<file path="src/rtl/cyphertext_byte_streamer_pkg.sv">
// Shared constants and FSM encoding for the cyphertext byte streamer.
// Mirrors the block width and stream defaults of the AES core.
package cyphertext_byte_streamer_pkg;

  localparam int CBS_TEXT_WIDTH = 128;
  localparam int CBS_FIFO_DEPTH = 4;
  localparam int CBS_CNT_WIDTH  = 16;
  localparam int CBS_BYTE_W     = 8;

  typedef enum logic [1:0] {
    ST_IDLE = 2'd0,
    ST_LOAD = 2'd1,
    ST_SEND = 2'd2
  } cbs_state_e;

endpackage

</file>
<file path="src/rtl/cyphertext_byte_streamer_block_fifo.sv">
// Register FIFO of whole cyphertext blocks.
// A push into a full FIFO is still taken when a pop frees a slot.
module block_fifo #(
  parameter int WIDTH = 128,
  parameter int DEPTH = 4
) (
  input  logic                       clk_i,
  input  logic                       rst_ni,
  input  logic                       push_i,
  input  logic                       pop_i,
  input  logic [WIDTH-1:0]           data_i,
  output logic [WIDTH-1:0]           data_o,
  output logic                       drop_o,
  output logic [$clog2(DEPTH):0]     count_o
);

  localparam int PW = $clog2(DEPTH);
  localparam int CW = PW + 1;

  logic [WIDTH-1:0] mem_q [DEPTH];
  logic [WIDTH-1:0] mem_d [DEPTH];
  logic [PW-1:0]    wr_ptr_q, wr_ptr_d;
  logic [PW-1:0]    rd_ptr_q, rd_ptr_d;
  logic [CW-1:0]    count_q, count_d;
  logic             full, empty;
  logic             do_push, do_pop;

  assign full    = (count_q == CW'(DEPTH));
  assign empty   = (count_q == '0);
  assign do_pop  = pop_i & ~empty;
  assign do_push = push_i & (~full | do_pop);
  assign drop_o  = push_i & ~do_push;
  assign data_o  = mem_q[rd_ptr_q];
  assign count_o = count_q;

  always_comb begin
    mem_d    = mem_q;
    wr_ptr_d = wr_ptr_q;
    rd_ptr_d = rd_ptr_q;
    if (do_push) begin
      mem_d[wr_ptr_q] = data_i;
      wr_ptr_d        = wr_ptr_q + 1'b1;
    end
    if (do_pop) begin
      rd_ptr_d = rd_ptr_q + 1'b1;
    end
    count_d = count_q + CW'(do_push) - CW'(do_pop);
  end

  always_ff @(posedge clk_i or negedge rst_ni) begin
    if (!rst_ni) begin
      for (int i = 0; i < DEPTH; i++) begin
        mem_q[i] <= '0;
      end
      wr_ptr_q <= '0;
      rd_ptr_q <= '0;
      count_q  <= '0;
    end else begin
      mem_q    <= mem_d;
      wr_ptr_q <= wr_ptr_d;
      rd_ptr_q <= rd_ptr_d;
      count_q  <= count_d;
    end
  end

endmodule

</file>
<file path="src/rtl/cyphertext_byte_streamer.sv">
// Captures finished AES blocks and streams them out MSB byte first
// over a valid/ready byte port, flagging blocks lost to a full FIFO.
module cyphertext_byte_streamer
  import cyphertext_byte_streamer_pkg::*;
#(
  parameter int TEXT_WIDTH = CBS_TEXT_WIDTH,
  parameter int FIFO_DEPTH = CBS_FIFO_DEPTH,
  parameter int CNT_WIDTH  = CBS_CNT_WIDTH
) (
  input  logic                  clk_i,
  input  logic                  rst_ni,
  input  logic                  finish_i,
  input  logic [TEXT_WIDTH-1:0] cyphertext_i,
  output logic [7:0]            byte_o,
  output logic                  byte_valid_o,
  input  logic                  byte_ready_i,
  output logic                  fifo_full_o,
  output logic                  fifo_empty_o,
  output logic                  overflow_o,
  output logic                  busy_o,
  output logic [CNT_WIDTH-1:0]  blocks_sent_o
);

  localparam int NBYTES = TEXT_WIDTH / CBS_BYTE_W;
  localparam int IW     = $clog2(NBYTES);
  localparam int CW     = $clog2(FIFO_DEPTH) + 1;

  cbs_state_e            state_q, state_d;
  logic                  finish_d_q;
  logic [TEXT_WIDTH-1:0] shift_q, shift_d;
  logic [IW-1:0]         idx_q, idx_d;
  logic [7:0]            byte_q, byte_d;
  logic                  bvalid_q, bvalid_d;
  logic [CNT_WIDTH-1:0]  sent_q, sent_d;
  logic                  ovf_q, ovf_d;

  logic                  push, pop, drop;
  logic [TEXT_WIDTH-1:0] head;
  logic [CW-1:0]         count;

  assign push = finish_i & ~finish_d_q;
  assign pop  = (state_q == ST_IDLE) & ~fifo_empty_o;

  block_fifo #(
    .WIDTH (TEXT_WIDTH),
    .DEPTH (FIFO_DEPTH)
  ) u_fifo (
    .clk_i   (clk_i),
    .rst_ni  (rst_ni),
    .push_i  (push),
    .pop_i   (pop),
    .data_i  (cyphertext_i),
    .data_o  (head),
    .drop_o  (drop),
    .count_o (count)
  );

  assign fifo_full_o   = (count == CW'(FIFO_DEPTH));
  assign fifo_empty_o  = (count == '0);
  assign byte_o        = byte_q;
  assign byte_valid_o  = bvalid_q;
  assign overflow_o    = ovf_q;
  assign busy_o        = (state_q != ST_IDLE);
  assign blocks_sent_o = sent_q;

  always_comb begin
    state_d  = state_q;
    shift_d  = shift_q;
    idx_d    = idx_q;
    byte_d   = byte_q;
    bvalid_d = bvalid_q;
    sent_d   = sent_q;
    ovf_d    = ovf_q | drop;
    unique case (state_q)
      ST_IDLE: begin
        if (!fifo_empty_o) begin
          shift_d = head;
          idx_d   = '0;
          state_d = ST_LOAD;
        end
      end
      ST_LOAD: begin
        bvalid_d = 1'b1;
        byte_d   = shift_q[TEXT_WIDTH-1 -: 8];
        state_d  = ST_SEND;
      end
      ST_SEND: begin
        if (byte_ready_i) begin
          if (idx_q == IW'(NBYTES - 1)) begin
            sent_d   = sent_q + 1'b1;
            bvalid_d = 1'b0;
            state_d  = ST_IDLE;
          end else begin
            shift_d = shift_q << 8;
            byte_d  = shift_q[TEXT_WIDTH-9 -: 8];
            idx_d   = idx_q + 1'b1;
          end
        end
      end
      default: state_d = ST_IDLE;
    endcase
  end

  always_ff @(posedge clk_i or negedge rst_ni) begin
    if (!rst_ni) begin
      state_q    <= ST_IDLE;
      finish_d_q <= 1'b0;
      shift_q    <= '0;
      idx_q      <= '0;
      byte_q     <= '0;
      bvalid_q   <= 1'b0;
      sent_q     <= '0;
      ovf_q      <= 1'b0;
    end else begin
      state_q    <= state_d;
      finish_d_q <= finish_i;
      shift_q    <= shift_d;
      idx_q      <= idx_d;
      byte_q     <= byte_d;
      bvalid_q   <= bvalid_d;
      sent_q     <= sent_d;
      ovf_q      <= ovf_d;
    end
  end

endmodule

</file>
<file path="config.mk">
export PLATFORM = ihp-sg13g2
export DESIGN_NAME = cyphertext_byte_streamer
export DESIGN_NICKNAME = d
export VERILOG_FILES = /design/src/rtl/cyphertext_byte_streamer_pkg.sv /design/src/rtl/cyphertext_byte_streamer_block_fifo.sv /design/src/rtl/cyphertext_byte_streamer.sv
export SDC_FILE = /design/constraint.sdc
export NUM_CORES = 1
export LEC_CHECK = 0
export BUFFER_PORTS_ARGS = -buffer_cell sg13g2_buf_2
export CAP_MARGIN = 20
export CORE_MARGIN = 20
export CORE_UTILIZATION = 45
export DETAILED_ROUTE_END_ITERATION = 12
export GPL_ROUTABILITY_DRIVEN = 0
export REMOVE_ABC_BUFFERS = 1
export SYNTH_ARGS = -nofsm -noshare
export SYNTH_HDL_FRONTEND = slang
export SYNTH_SLANG_ARGS = --single-unit
</file>
<file path="constraint.sdc">
create_clock -name clk_i -period 3.15 [get_ports clk_i]
set_input_delay 0.63 -clock clk_i [delete_from_list [all_inputs] [get_ports clk_i]]
set_output_delay 0.63 -clock clk_i [all_outputs]
set_load 0.02 [all_outputs]
</file>
## Word level (Yosys, flattened, before mapping)

Index checks and enable logic that the tools add are counted.

- $add $sub $neg: 6
- Multipliers: 0
- Divide/modulo/power cells: 0
- $lt $le $gt $ge: 3
- Equality and inequality tests: 8
- Shift operators: 0
- Muxes and demuxes: 24
- Bitwise gates (word level): 13
- Reductions and logical operators: 11

Operator list:

| operator | number |
|---|---|
| two-way mux 128 bit | 6 |
| bitwise mux 512 bit | 1 |
| binary-select mux 128 bit (select 2 bit) | 1 |
| demux 128 bit (select 2 bit) | 1 |
| one-hot mux 128 bit (2 select lines) | 1 |
| adder 16 x 1 -> 16 bit (second input constant) | 1 |
| two-way mux 8 bit | 2 |
| one-hot mux 8 bit (2 select lines) | 1 |
| two-way mux 4 bit | 3 |
| AND reduction 3 bit | 4 |
| inequality test 2 bit (second input constant) | 4 |
| one-hot mux 4 bit (2 select lines) | 1 |
| greater-or-equal comparator 3 bit (second input constant) | 2 |
| two-way mux 2 bit | 3 |
| inverter 2 -> 3 bit | 2 |
| one-hot mux 2 bit (3 select lines) | 1 |
| nonzero test 2 bit | 3 |
| AND 1 bit | 5 |
| adder 2 x 1 -> 2 bit (second input constant) | 2 |
| adder 4 x 1 -> 4 bit (second input constant) | 1 |
| equality test 4 bit (second input constant) | 1 |
| inverter 1 bit | 4 |
| AND reduction 4 bit | 1 |
| adder 3 x 1 -> 3 bit | 1 |
| 11 further kinds | 13 |

- Bits in registers: 680
- Bits in latches: 0
- Bits in writable memories: 0
- Memory bits (read-only): 0
- Bits of input ports: 132
- Output and inout bits: 29
- Word-level logic and storage cells: 80
- Memories kept: 0

## Depth between registers and ports, before layout

Gate-level depths: netlist of the first run.

- Depth after elaboration: 9
- Depth in mapped cells: 10
- Depth with buffers taken out: 5

## Cells and area by module

From an unflattened synthesis of the first run, not the netlist that was laid out.

- Cells, all modules: 1872
- Area, all modules: 56447.7 um2

By module, submodules not included:

| module | times used | cells each | area an instance (um2) | sequential area each (um2) |
|---|---|---|---|---|
| block_fifo | 1 | 1297 | 42308.2 | 25425.2 |
| cyphertext_byte_streamer | 1 | 575 | 14139.5 | 7887.2 |

## Worst setup path before layout of the first run

No wires, ideal clock.

- Path kind: input -> register
- Start point: in finish_i
- End point: reg u_fifo.mem_q[283] (netlist name)
- Arrival: 1.464 ns
- Data required time: 3.028 ns
- Setup slack: 1.564 ns
- Cell stages on the path: 7
- Buffers on the path: 4
- Cell sequence: nand2b_1 buf_1 nor4_2 buf_8 buf_16 buf_16 mux2_1

- Longest elaborated chain between the ends: 2

Ends and longest elaborated chain:

| item | RTL line | source |
|---|---|---|
| from (decl) | cyphertext_byte_streamer.sv:12 | `input logic finish_i,` |
| AND 1 bit | cyphertext_byte_streamer.sv:41 | `assign push = finish_i & ~finish_d_q;` |
| AND 1 bit | cyphertext_byte_streamer_block_fifo.sv:31 | `assign do_push = push_i & (~full \| do_pop);` |
| to (signal assigned) | cyphertext_byte_streamer_block_fifo.sv:59 | `mem_q <= mem_d;` |
| to (decl) | cyphertext_byte_streamer_block_fifo.sv:20 | `logic [WIDTH-1:0] mem_q [DEPTH];` |

Every way passes these cells.
A chain may end at the register's enable or synchronous reset.

## Worst setup path in the final report of the first run

- Start point: reg state_q[0]
- End point: reg u_fifo.mem_q[499] (netlist name)

- Longest elaborated chain between the ends: 5

Ends and longest elaborated chain:

| item | RTL line | source |
|---|---|---|
| from (decl) | cyphertext_byte_streamer.sv:28 | `cbs_state_e state_q, state_d;` |
| from (signal assigned) | cyphertext_byte_streamer.sv:115 | `state_q <= state_d;` |
| logical NOT 2 bit | cyphertext_byte_streamer.sv:42 | `assign pop = (state_q == ST_IDLE) & ~fifo_empty_o;` |
| AND 1 bit | cyphertext_byte_streamer.sv:42 |  |
| AND 1 bit | cyphertext_byte_streamer_block_fifo.sv:30 | `assign do_pop = pop_i & ~empty;` |
| bitwise OR 1 bit | cyphertext_byte_streamer_block_fifo.sv:31 |  |
| AND 1 bit | cyphertext_byte_streamer_block_fifo.sv:31 |  |

Every way passes these cells.

==> flow_summary.ini, run 1 <==
[power_and_ir_drop]
power_frac_comb = 0.255
p_int_uw = 27700
p_leak_uw = 4.49
switchingPower_uw = 8190
p_per_area_mw_per_mm2 = 568
p_sw_frac = 0.228
power.share.clock = 0.217
peakVddDrop_mv = 11.8
finalPower_uw = 35900
p_seq_frac = 0.528

[synthesis]
synth_top_cell_area_share = 0.576
ys_types = 34
synth-main-ff-cell = dfrbpq_1
synth.yosys.seq_area_share = 0.576
synthTopCellsByArea = dfrbpq_1, mux2_1, buf_16
syn_inst = 2389
post-synth-top-count-cell = dfrbpq_1
syn_avg_cell_area_um2 = 24.2
yosys.area.top_type = dfrbpq_1
syn_area_mm2 = 0.0579
yosys_warnings = 1
synth_commonest_cells = dfrbpq_1, mux2_1, o21ai_1
ys_seq_elements = 680

[place]
place_ws_ns = 0.841
port_buffers = 160
dp_hpwl_mm = 77.7
dp.cells = 2733
placed_area_mm2 = 0.0581

[clock_tree]
ctsLongestPathBuffers = 3
cts.sinks = 680
cts_setup_buffers = 0
clk_latency_ns = 0.35
cts_tree = done
holdBufCountCts = 0
htree_levels = 4
cts_made_buffers = 102
clkSlewWorstSetupHoldPaths_ns = 0.02
cts-root-buf = buf_16
cts_resized = 0

[sta]
max_slew_margin = 0.777
timing.final.crit_share = 0.661
drv_fanout = 1
fin_ws_ns = 1.07
fmax_ghz = 0.481
final-hold-violation-count = 0
worst_pin_slew_ns = 0.558
setup_violations = 0
rsz0062_at_grt = no
skew_ns = 0.00652
fin_crit_ns = 2.08
slew_viol_final = 0

[route]
wl_per_cell_um = 36.5
wl_mm = 104
firstDrtPassIters = 5
vias_per_cell = 6.86
via_count = 19500
drt_iter0_drc = 860
drtAntennaViolNets = 0
drcViolationCount = 0

[grt]
grt_max_degree = 17
use_metal3 = 0.143
grt_pass1_vias = 21700
grt_first_pass_wirelength_mm = 158
grt_util_metal4 = 0.000158
overflow = 0
use_metal2 = 0.198
grt_usage = 0.0840
top_usage_layer = Metal2
antenna_found_initial = 0

[flow_run]
max_cap_violations = 0

[floorplanning]
tap-cell-count = 0
num_io_pins = 161
start_util = 0.455
die_y_um = 399
die_x_um = 399
core_mm2 = 0.127
die_area_mm2 = 0.159
placementRows = 94

[finish]
stdcell_count = 2846
area.growth.synth_to_final_pct = 9.29
final_nets = 2969
design_area_mm2 = 0.0632
antenna_cells = 0
final_layout_size_suffix_gt1_frac = 0.108

[setup_path]
ff2ff_setup_slack_ns = 1.07
cp-start-kind = register
path_class = register to register
endpoint_kind = register
critPathRequiredTime_ns = 3.37
cp_max_fo = 8
crit_arrival_ns = 2.30

[run_status]
failed_checks = max-fanout violations
status = finished, violations left

[min_path]
hp-class = register to register
-- stage by stage --
| stage | setup TNS, ns | hold slack (ns) | utilization |
|---|---|---|---|
| final | 0 | 0.278 | 0.497 |
| after global routing | 0 | 0.291 | 0.497 |
| after CTS | 0 | 0.285 | 0.497 |
| after detailed placement | 0 | 0.274 | 0.457 |
| after global placement | 0 | 0.268 | 0.457 |
| after floorplan | -1583.87 | 0.270 | - |
-- logic make-up after synthesis --
family          after synthesis  share of synthesized area
mux                         658                      0.209
xor+xnor                     21                    0.00527
flops                       680                      0.576
buf+inv                     216                     0.0723
compound gates              395                     0.0740
simple gates                419                     0.0636
-- state kept, by name, summed over array words and instances, names as in the netlist --
register         count
finish_d_q           1
byte_valid_o         1
u_fifo.wr_ptr_q      2
u_fifo.rd_ptr_q      2
byte_o               8
u_fifo.mem_q       512
blocks_sent_o       16
overflow_o           1
shift_q            128
u_fifo.count_o       3
state_q              2
idx_q                4
-- final cells by class --
class / instances / area, um^2
inverters: 18 / 98.0
fillers: 6737 / 64000
flip-flops and latches: 680 / 33300
multi-input cells: 1493 / 20400
repair buffers: 542 / 4330
clock buffers: 113 / 5130
-- placed cells by master, fill, tap and decap left out, types with 4 or more instances in the layout --
| cell type | count |
|---|---|
| and2_1 | 12 |
| o21ai_1 | 257 |
| mux4_1 | 8 |
| a21o_1 | 10 |
| nor2_1 | 118 |
| nor4_2 | 4 |
| inv_1 | 18 |
| mux2_1 | 650 |
| buf_1 | 355 |
| xnor2_1 | 17 |
| a221oi_1 | 121 |
| nand2_1 | 17 |
| dfrbpq_1 | 680 |
| nand4_1 | 6 |
| nand2b_1 | 226 |
| buf_2 | 181 |
| xor2_1 | 4 |
| a21oi_1 | 5 |
| or3_1 | 4 |
| buf_16 | 113 |
| nand3_1 | 12 |
-- worst max-delay path: stages (launching register included) --
cell and delay (ns):
dfrbpq_1 0.22, buf_1 0.13, nor2_1 0.28, nor3_2 0.21
nor4_2 0.17, buf_2 0.20, buf_1 0.26, buf_1 0.27
mux2_1 0.22
-- path summary, 6_finish.rpt --
| check | startpoint | endpoint | depth (start not counted) |
|---|---|---|---|
| max reg2reg | state_q[0] | u_fifo.mem_q[499] | 8 |
| max in group asynchronous | rst_ni | blocks_sent_o[12] | 5 |
| max | state_q[0] | u_fifo.mem_q[499] | 8 |
| min in group asynchronous | rst_ni | u_fifo.mem_q[256] | 2 |
| min reg2reg | blocks_sent_o[15] | blocks_sent_o[15] | 1 |
| min | blocks_sent_o[15] | blocks_sent_o[15] | 1 |
-- power by group through the flow --
| stage | clock network (uW) | registers, uW | logic (uW) |
|---|---|---|---|
| 6_report | 7790 | 19000 | 9160 |
| 5_1_grt | 8150 | 19300 | 10100 |
| 4_1_cts | 7860 | 19000 | 9190 |
| 3_5_place_dp | 0 | 19100 | 9110 |
| 3_3_place_gp | 0 | 18900 | 8940 |
| 2_1_floorplan | 0 | 18700 | 7870 |
-- metal layers --
| layer | vias to the layer above | wire length (um) | part of all wire |
|---|---|---|---|
| Metal1 | 10000 | - | - |
| Metal2 | 9333 | 54500 | 0.53 |
| Metal5 | - | 0 | 0 |
| Metal3 | 182 | 48300 | 0.47 |
| Metal4 | 0 | 997 | 0.0096 |
Power figures use the tool's default switching activity.
==> run 2: changes to the inputs <==
Clock period 3.15 ns to 2.2 ns, I/O delays scaled along.
==> flow_summary.ini, run 2 (synthesis results as in run 1) <==
[sta]
skew_ns = 0.0111
worst_pin_slew_ns = 0.529
setup_violations = 0
final-hold-violation-count = 0
timing.final.crit_share = 0.806
fin_ws_ns = 0.427
fmax_ghz = 0.564
slew_viol_final = 0
max_slew_margin = 0.789
rsz0062_at_grt = no
fin_crit_ns = 1.77
tns_ns = 0
drv_fanout = 1

[grt]
grt_first_pass_wirelength_mm = 160
grt_max_degree = 17
grt_pass1_vias = 21900
antenna_found_initial = 0
grt_usage = 0.0845
overflow = 0

[run_status]
failed_checks = max-fanout violations
status = finished, violations left

[floorplanning]
num_io_pins = 161
start_util = 0.455
tap-cell-count = 0
core_mm2 = 0.127
die_y_um = 399
die_x_um = 399
placementRows = 94
die_area_mm2 = 0.159

[clock_tree]
ctsLongestPathBuffers = 3
cts.sinks = 680
htree_levels = 4
cts_tree = done
clkSlewWorstSetupHoldPaths_ns = 0.02
cts_made_buffers = 102
cts-root-buf = buf_16
cts_setup_buffers = 0
cts_resized = 0
holdBufCountCts = 0
clk_latency_ns = 0.35

[finish]
top_register = u_fifo.mem_q
stdcell_count = 2882
antenna_cells = 0
fillCellCount = 6672
final_common_cell = dfrbpq_1
final_cell_mix = dfrbpq_1, mux2_1, buf_1, o21ai_1, nand2b_1
largest_reg_flops = 512
area.growth.synth_to_final_pct = 10.4
final_layout_size_suffix_gt1_frac = 0.128
final_nets = 3005

[setup_path]
crit_chain = nor2_1 -> nor3_2 -> nor4_2 -> buf_2 -> buf_8 -> buf_1 -> mux2_1
slowest_delay_ns = 0.26
critPathTopFamily = simple AND/OR/NAND/NOR gates
timing.rr.start = state_q[1]
cp-start-kind = register
r2r_cells = 7
critical_path_cell_count = 7
cp_max_fo = 8
cpMaxStageDelayCell = nor2_1
critPathRequiredTime_ns = 2.42
endpoint_kind = register
crit_arrival_ns = 1.99
critical_path_buf_inv_count = 3
path_class = register to register
crit_path_start = state_q[1]

[route]
wl_per_cell_um = 36.2
drt_iter0_drc = 875
drcViolationCount = 0
via_count = 19700
drtAntennaViolNets = 0
vias_per_cell = 6.85
wl_mm = 104
firstDrtPassIters = 5

[min_path]
min_path_cells = 1
hp-start = finish_i
hp-class = primary input to register

[place]
dp.cells = 2769
port_buffers = 160
place_ws_ns = 0.332
dp_hpwl_mm = 77.7

[flow_run]
max_cap_violations = 0

[power_and_ir_drop]
peakVddDrop_mv = 12.3
p_per_area_mw_per_mm2 = 810
p_leak_uw = 4.47
-- run 2: cell types whose count changed in the layout (fill, tap and decap cells not counted), sizes merged --
cell	previous run	this run
buf	655	691
-- run 2: routing by layer --
layer / global-route usage / vias to the layer above / part of all wire / wire length, um
Metal1: - / 10100 / - / -
Metal2: 0.199 / 9431 / 0.52 / 54500
Metal5: 0 / - / 0 / 0
Metal3: 0.144 / 206 / 0.47 / 48600
Metal4: 0.000685 / 0 / 0.013 / 1320
-- run 2: through the flow --
step	cell area, um^2	power [uW]	util	hold WS, ns
finish	63900	51700	0.502	0.203
global route	63900	54000	0.502	0.110
CTS	63900	51900	0.502	0.124
detailed placement	58700	40600	0.462	0.277
global placement	58700	40200	0.462	0.266
floorplan	53800	37400	-	0.270
-- run 2: worst reg2reg max path, stage by stage, from the launching register on --
cell and delay, ns:
dfrbpq_1 0.23, nor2_1 0.26, nor3_2 0.19, nor4_2 0.16, buf_2 0.21, buf_8 0.14
buf_1 0.22, mux2_1 0.23
-- run 2: power breakdown --
part           internal [uW]  switching (uW)
Clock                   7450            3710
Combinational           7360            6040
Sequential             25100            2070
Total                  39900           11800
-- run 2: path summary, 6_finish.rpt --
kind	end	slack [ns]
min in group asynchronous	u_fifo.mem_q[487]	0.53
max in group asynchronous	u_fifo.mem_q[79]	1.01
setup / recovery	u_fifo.mem_q[52]	0.43
setup reg to reg	u_fifo.mem_q[52]	0.43
hold / removal	finish_d_q	0.20
hold reg to reg	overflow_o	0.28
-- run 2: layout make-up --
type	count	area (um^2)	area share
Clock buffer	113	5130	0.0803
Inverter	18	98.0	0.00153
Sequential cell	680	33300	0.522
Timing Repair Buffer	578	4950	0.0775
Multi-Input combinational cell	1493	20400	0.319
==> run 3: changes to the inputs <==
Settings changed: ABC_AREA set to 1.
Clock period 2.2 ns to 1.8 ns, I/O delays scaled along.
==> flow_summary.ini, run 3 <==
[synthesis]
syn_area_mm2 = 0.0609
synthTopCellsByArea = dfrbpq_1, o21ai_1, buf_16
syn_avg_cell_area_um2 = 17.3
synth-main-ff-cell = dfrbpq_1
yosys_warnings = 1
synth_top_cell_area_share = 0.547
yosys.area.top_type = dfrbpq_1
synth_commonest_cells = o21ai_1, dfrbpq_1, nand2_1
synth.yosys.seq_area_share = 0.547
syn_inst = 3519
ys_types = 30
ys_seq_elements = 680
post-synth-top-count-cell = o21ai_1

[grt]
grt_max_degree = 17
antenna_found_initial = 0
grt_first_pass_wirelength_mm = 178
overflow = 0
grt_usage = 0.0883
grt_pass1_vias = 26400

[sta]
final-hold-violation-count = 0
drv_fanout = 1
fmax_ghz = 0.622
rsz0062_at_grt = no
timing.final.crit_share = 0.893
slew_viol_final = 0
setup_violations = 0
max_slew_margin = 0.876
fin_ws_ns = 0.193
skew_ns = 0.0326
fin_crit_ns = 1.61
worst_pin_slew_ns = 0.310

[setup_path]
r2r_cells = 9
cp_max_fo = 8
endpoint_kind = register
crit_arrival_ns = 1.81
critPathRequiredTime_ns = 2.00
ff2ff_setup_slack_ns = 0.22
timing.rr.start = state_q[1]
cp-start-kind = primary input
r2r-end = byte_o[3]
path_class = primary input to register
crit_path_start = finish_i

[route]
wl_metal4_mm = 2.03
firstDrtPassIters = 4
via_count = 25400
wl_metal3_mm = 52.9
wl_metal2_mm = 59.4
drcViolationCount = 0
drtAntennaViolNets = 0
wl_mm = 114
drt_iter0_drc = 1063
wl_per_cell_um = 27.7
top_layer = Metal5
vias_per_cell = 6.14

[run_status]
failed_checks = max-fanout violations
status = finished, violations left

[clock_tree]
ctsLongestPathBuffers = 3
clk_latency_ns = 0.37
cts.sinks = 680
cts_setup_buffers = 0
htree_levels = 4
cts_made_buffers = 102
cts_tree = done
cts-root-buf = buf_16
clkSlewWorstSetupHoldPaths_ns = 0.02

[place]
dp_hpwl_mm = 86.8
place_ws_ns = -0.00478
dp.cells = 4016
port_buffers = 160
placed_area_mm2 = 0.0613

[power_and_ir_drop]
peakVddDrop_mv = 22.3
p_per_area_mw_per_mm2 = 936
p_leak_uw = 4.61

[finish]
utilization = 0.498
design_area_mm2 = 0.0665
area.growth.synth_to_final_pct = 9.14
antenna_cells = 0
final_common_cell = o21ai_1
stdcell_count = 4130
final_nets = 4253
final_cell_mix = o21ai_1, dfrbpq_1, nand2_1, buf_1, inv_1
largest_reg_flops = 512
fillCellCount = 7614
final_layout_size_suffix_gt1_frac = 0.143
top_register = u_fifo.mem_q

[flow_run]
max_cap_violations = 0

[floorplanning]
die_area_mm2 = 0.166
placementRows = 96
core_mm2 = 0.133
tap-cell-count = 0
die_x_um = 408
start_util = 0.457
die_y_um = 408
num_io_pins = 161

[min_path]
hp-class = primary input to register
min_to = u_fifo.mem_q[228]
min_path_cells = 3
hp-start = cyphertext_i[100]
-- run 3: cell types whose count changed after synthesis, sizes merged, moves of 8 or more --
cell	previous run	this run
nor2b	3	12
a221oi	121	0
o21ai	257	1001
mux4	8	0
a21oi	5	373
nand2b	227	18
nor2	120	14
inv	18	417
mux2	650	7
nand2	17	651
buf	198	268
nand3	12	29
and2	12	2
-- run 3: where the power goes --
group	switching [uW]	total (uW)	internal, uW
Clock	4550	13700	9100
Sequential	2440	32700	30200
Combinational	10000	15900	5900
-- run 3: critical path, cell delays in order --
cell and delay [ns]:
dlygate4sd3_1 0.34, buf_2 0.07, nor2b_1 0.18, nand2_2 0.11, inv_4 0.05, nand3_1 0.11
buf_4 0.16, buf_1 0.16, buf_1 0.16, o21ai_1 0.10
-- run 3: how the worst max path moves through the flow --
stage	to	slack [ns]	cells past startpoint
after floorplan	u_fifo.mem_q[384]	-5.83	5
after global placement	shift_q[10]	0.03	8
after detailed placement	shift_q[10]	-0.005	8
after CTS	shift_q[18]	0.06	8
after global routing	shift_q[18]	0.005	8
final	u_fifo.mem_q[1]	0.19	10
-- run 3: through the flow --
step	hold WS, ns	power [uW]	setup TNS (ns)
floorplan	0.266	43000	-3107.94
global placement	0.275	48100	0
detailed placement	0.278	48600	-0.00478
CTS	0.0465	62300	0
global route	0.112	65500	0
finish	0.237	62200	0
-- run 3: logic make-up (layout without fill, tap and decap cells) --
group                  Yosys count  count (layout)  synth area share
flip-flops                     680             680             0.547
multiplexers                     7               7           0.00209
AND/OR/NAND/NOR                736             736             0.100
XOR/XNOR                        20              20           0.00477
buffers and inverters          685            1296             0.138
AO/OA/AOI/OAI                 1391            1391             0.208
-- run 3: layer usage --
metal | up-vias | GRT usage
Metal5 | - | 0
Metal4 | 5 | 0.000907
Metal3 | 316 | 0.150
Metal2 | 11700 | 0.208
Metal1 | 13400 | -
-- run 3: final cells by class --
cell class,count,area [um^2],area share
Sequential cell,680,33300,0.501
Multi-Input combinational cell,2154,19200,0.289
Inverter,417,2300,0.0346
Timing Repair Buffer,766,6540,0.0985
Clock buffer,113,5130,0.0771
-- run 3: repair_timing --
item / 4_1_cts / 5_1_grt
gates cloned: 0 / 0
resized for setup: 1 / 15
hold buffers: 0 / 1
endpoints found under the setup margin: 4 / 55
endpoints found under the hold margin: 0 / 1
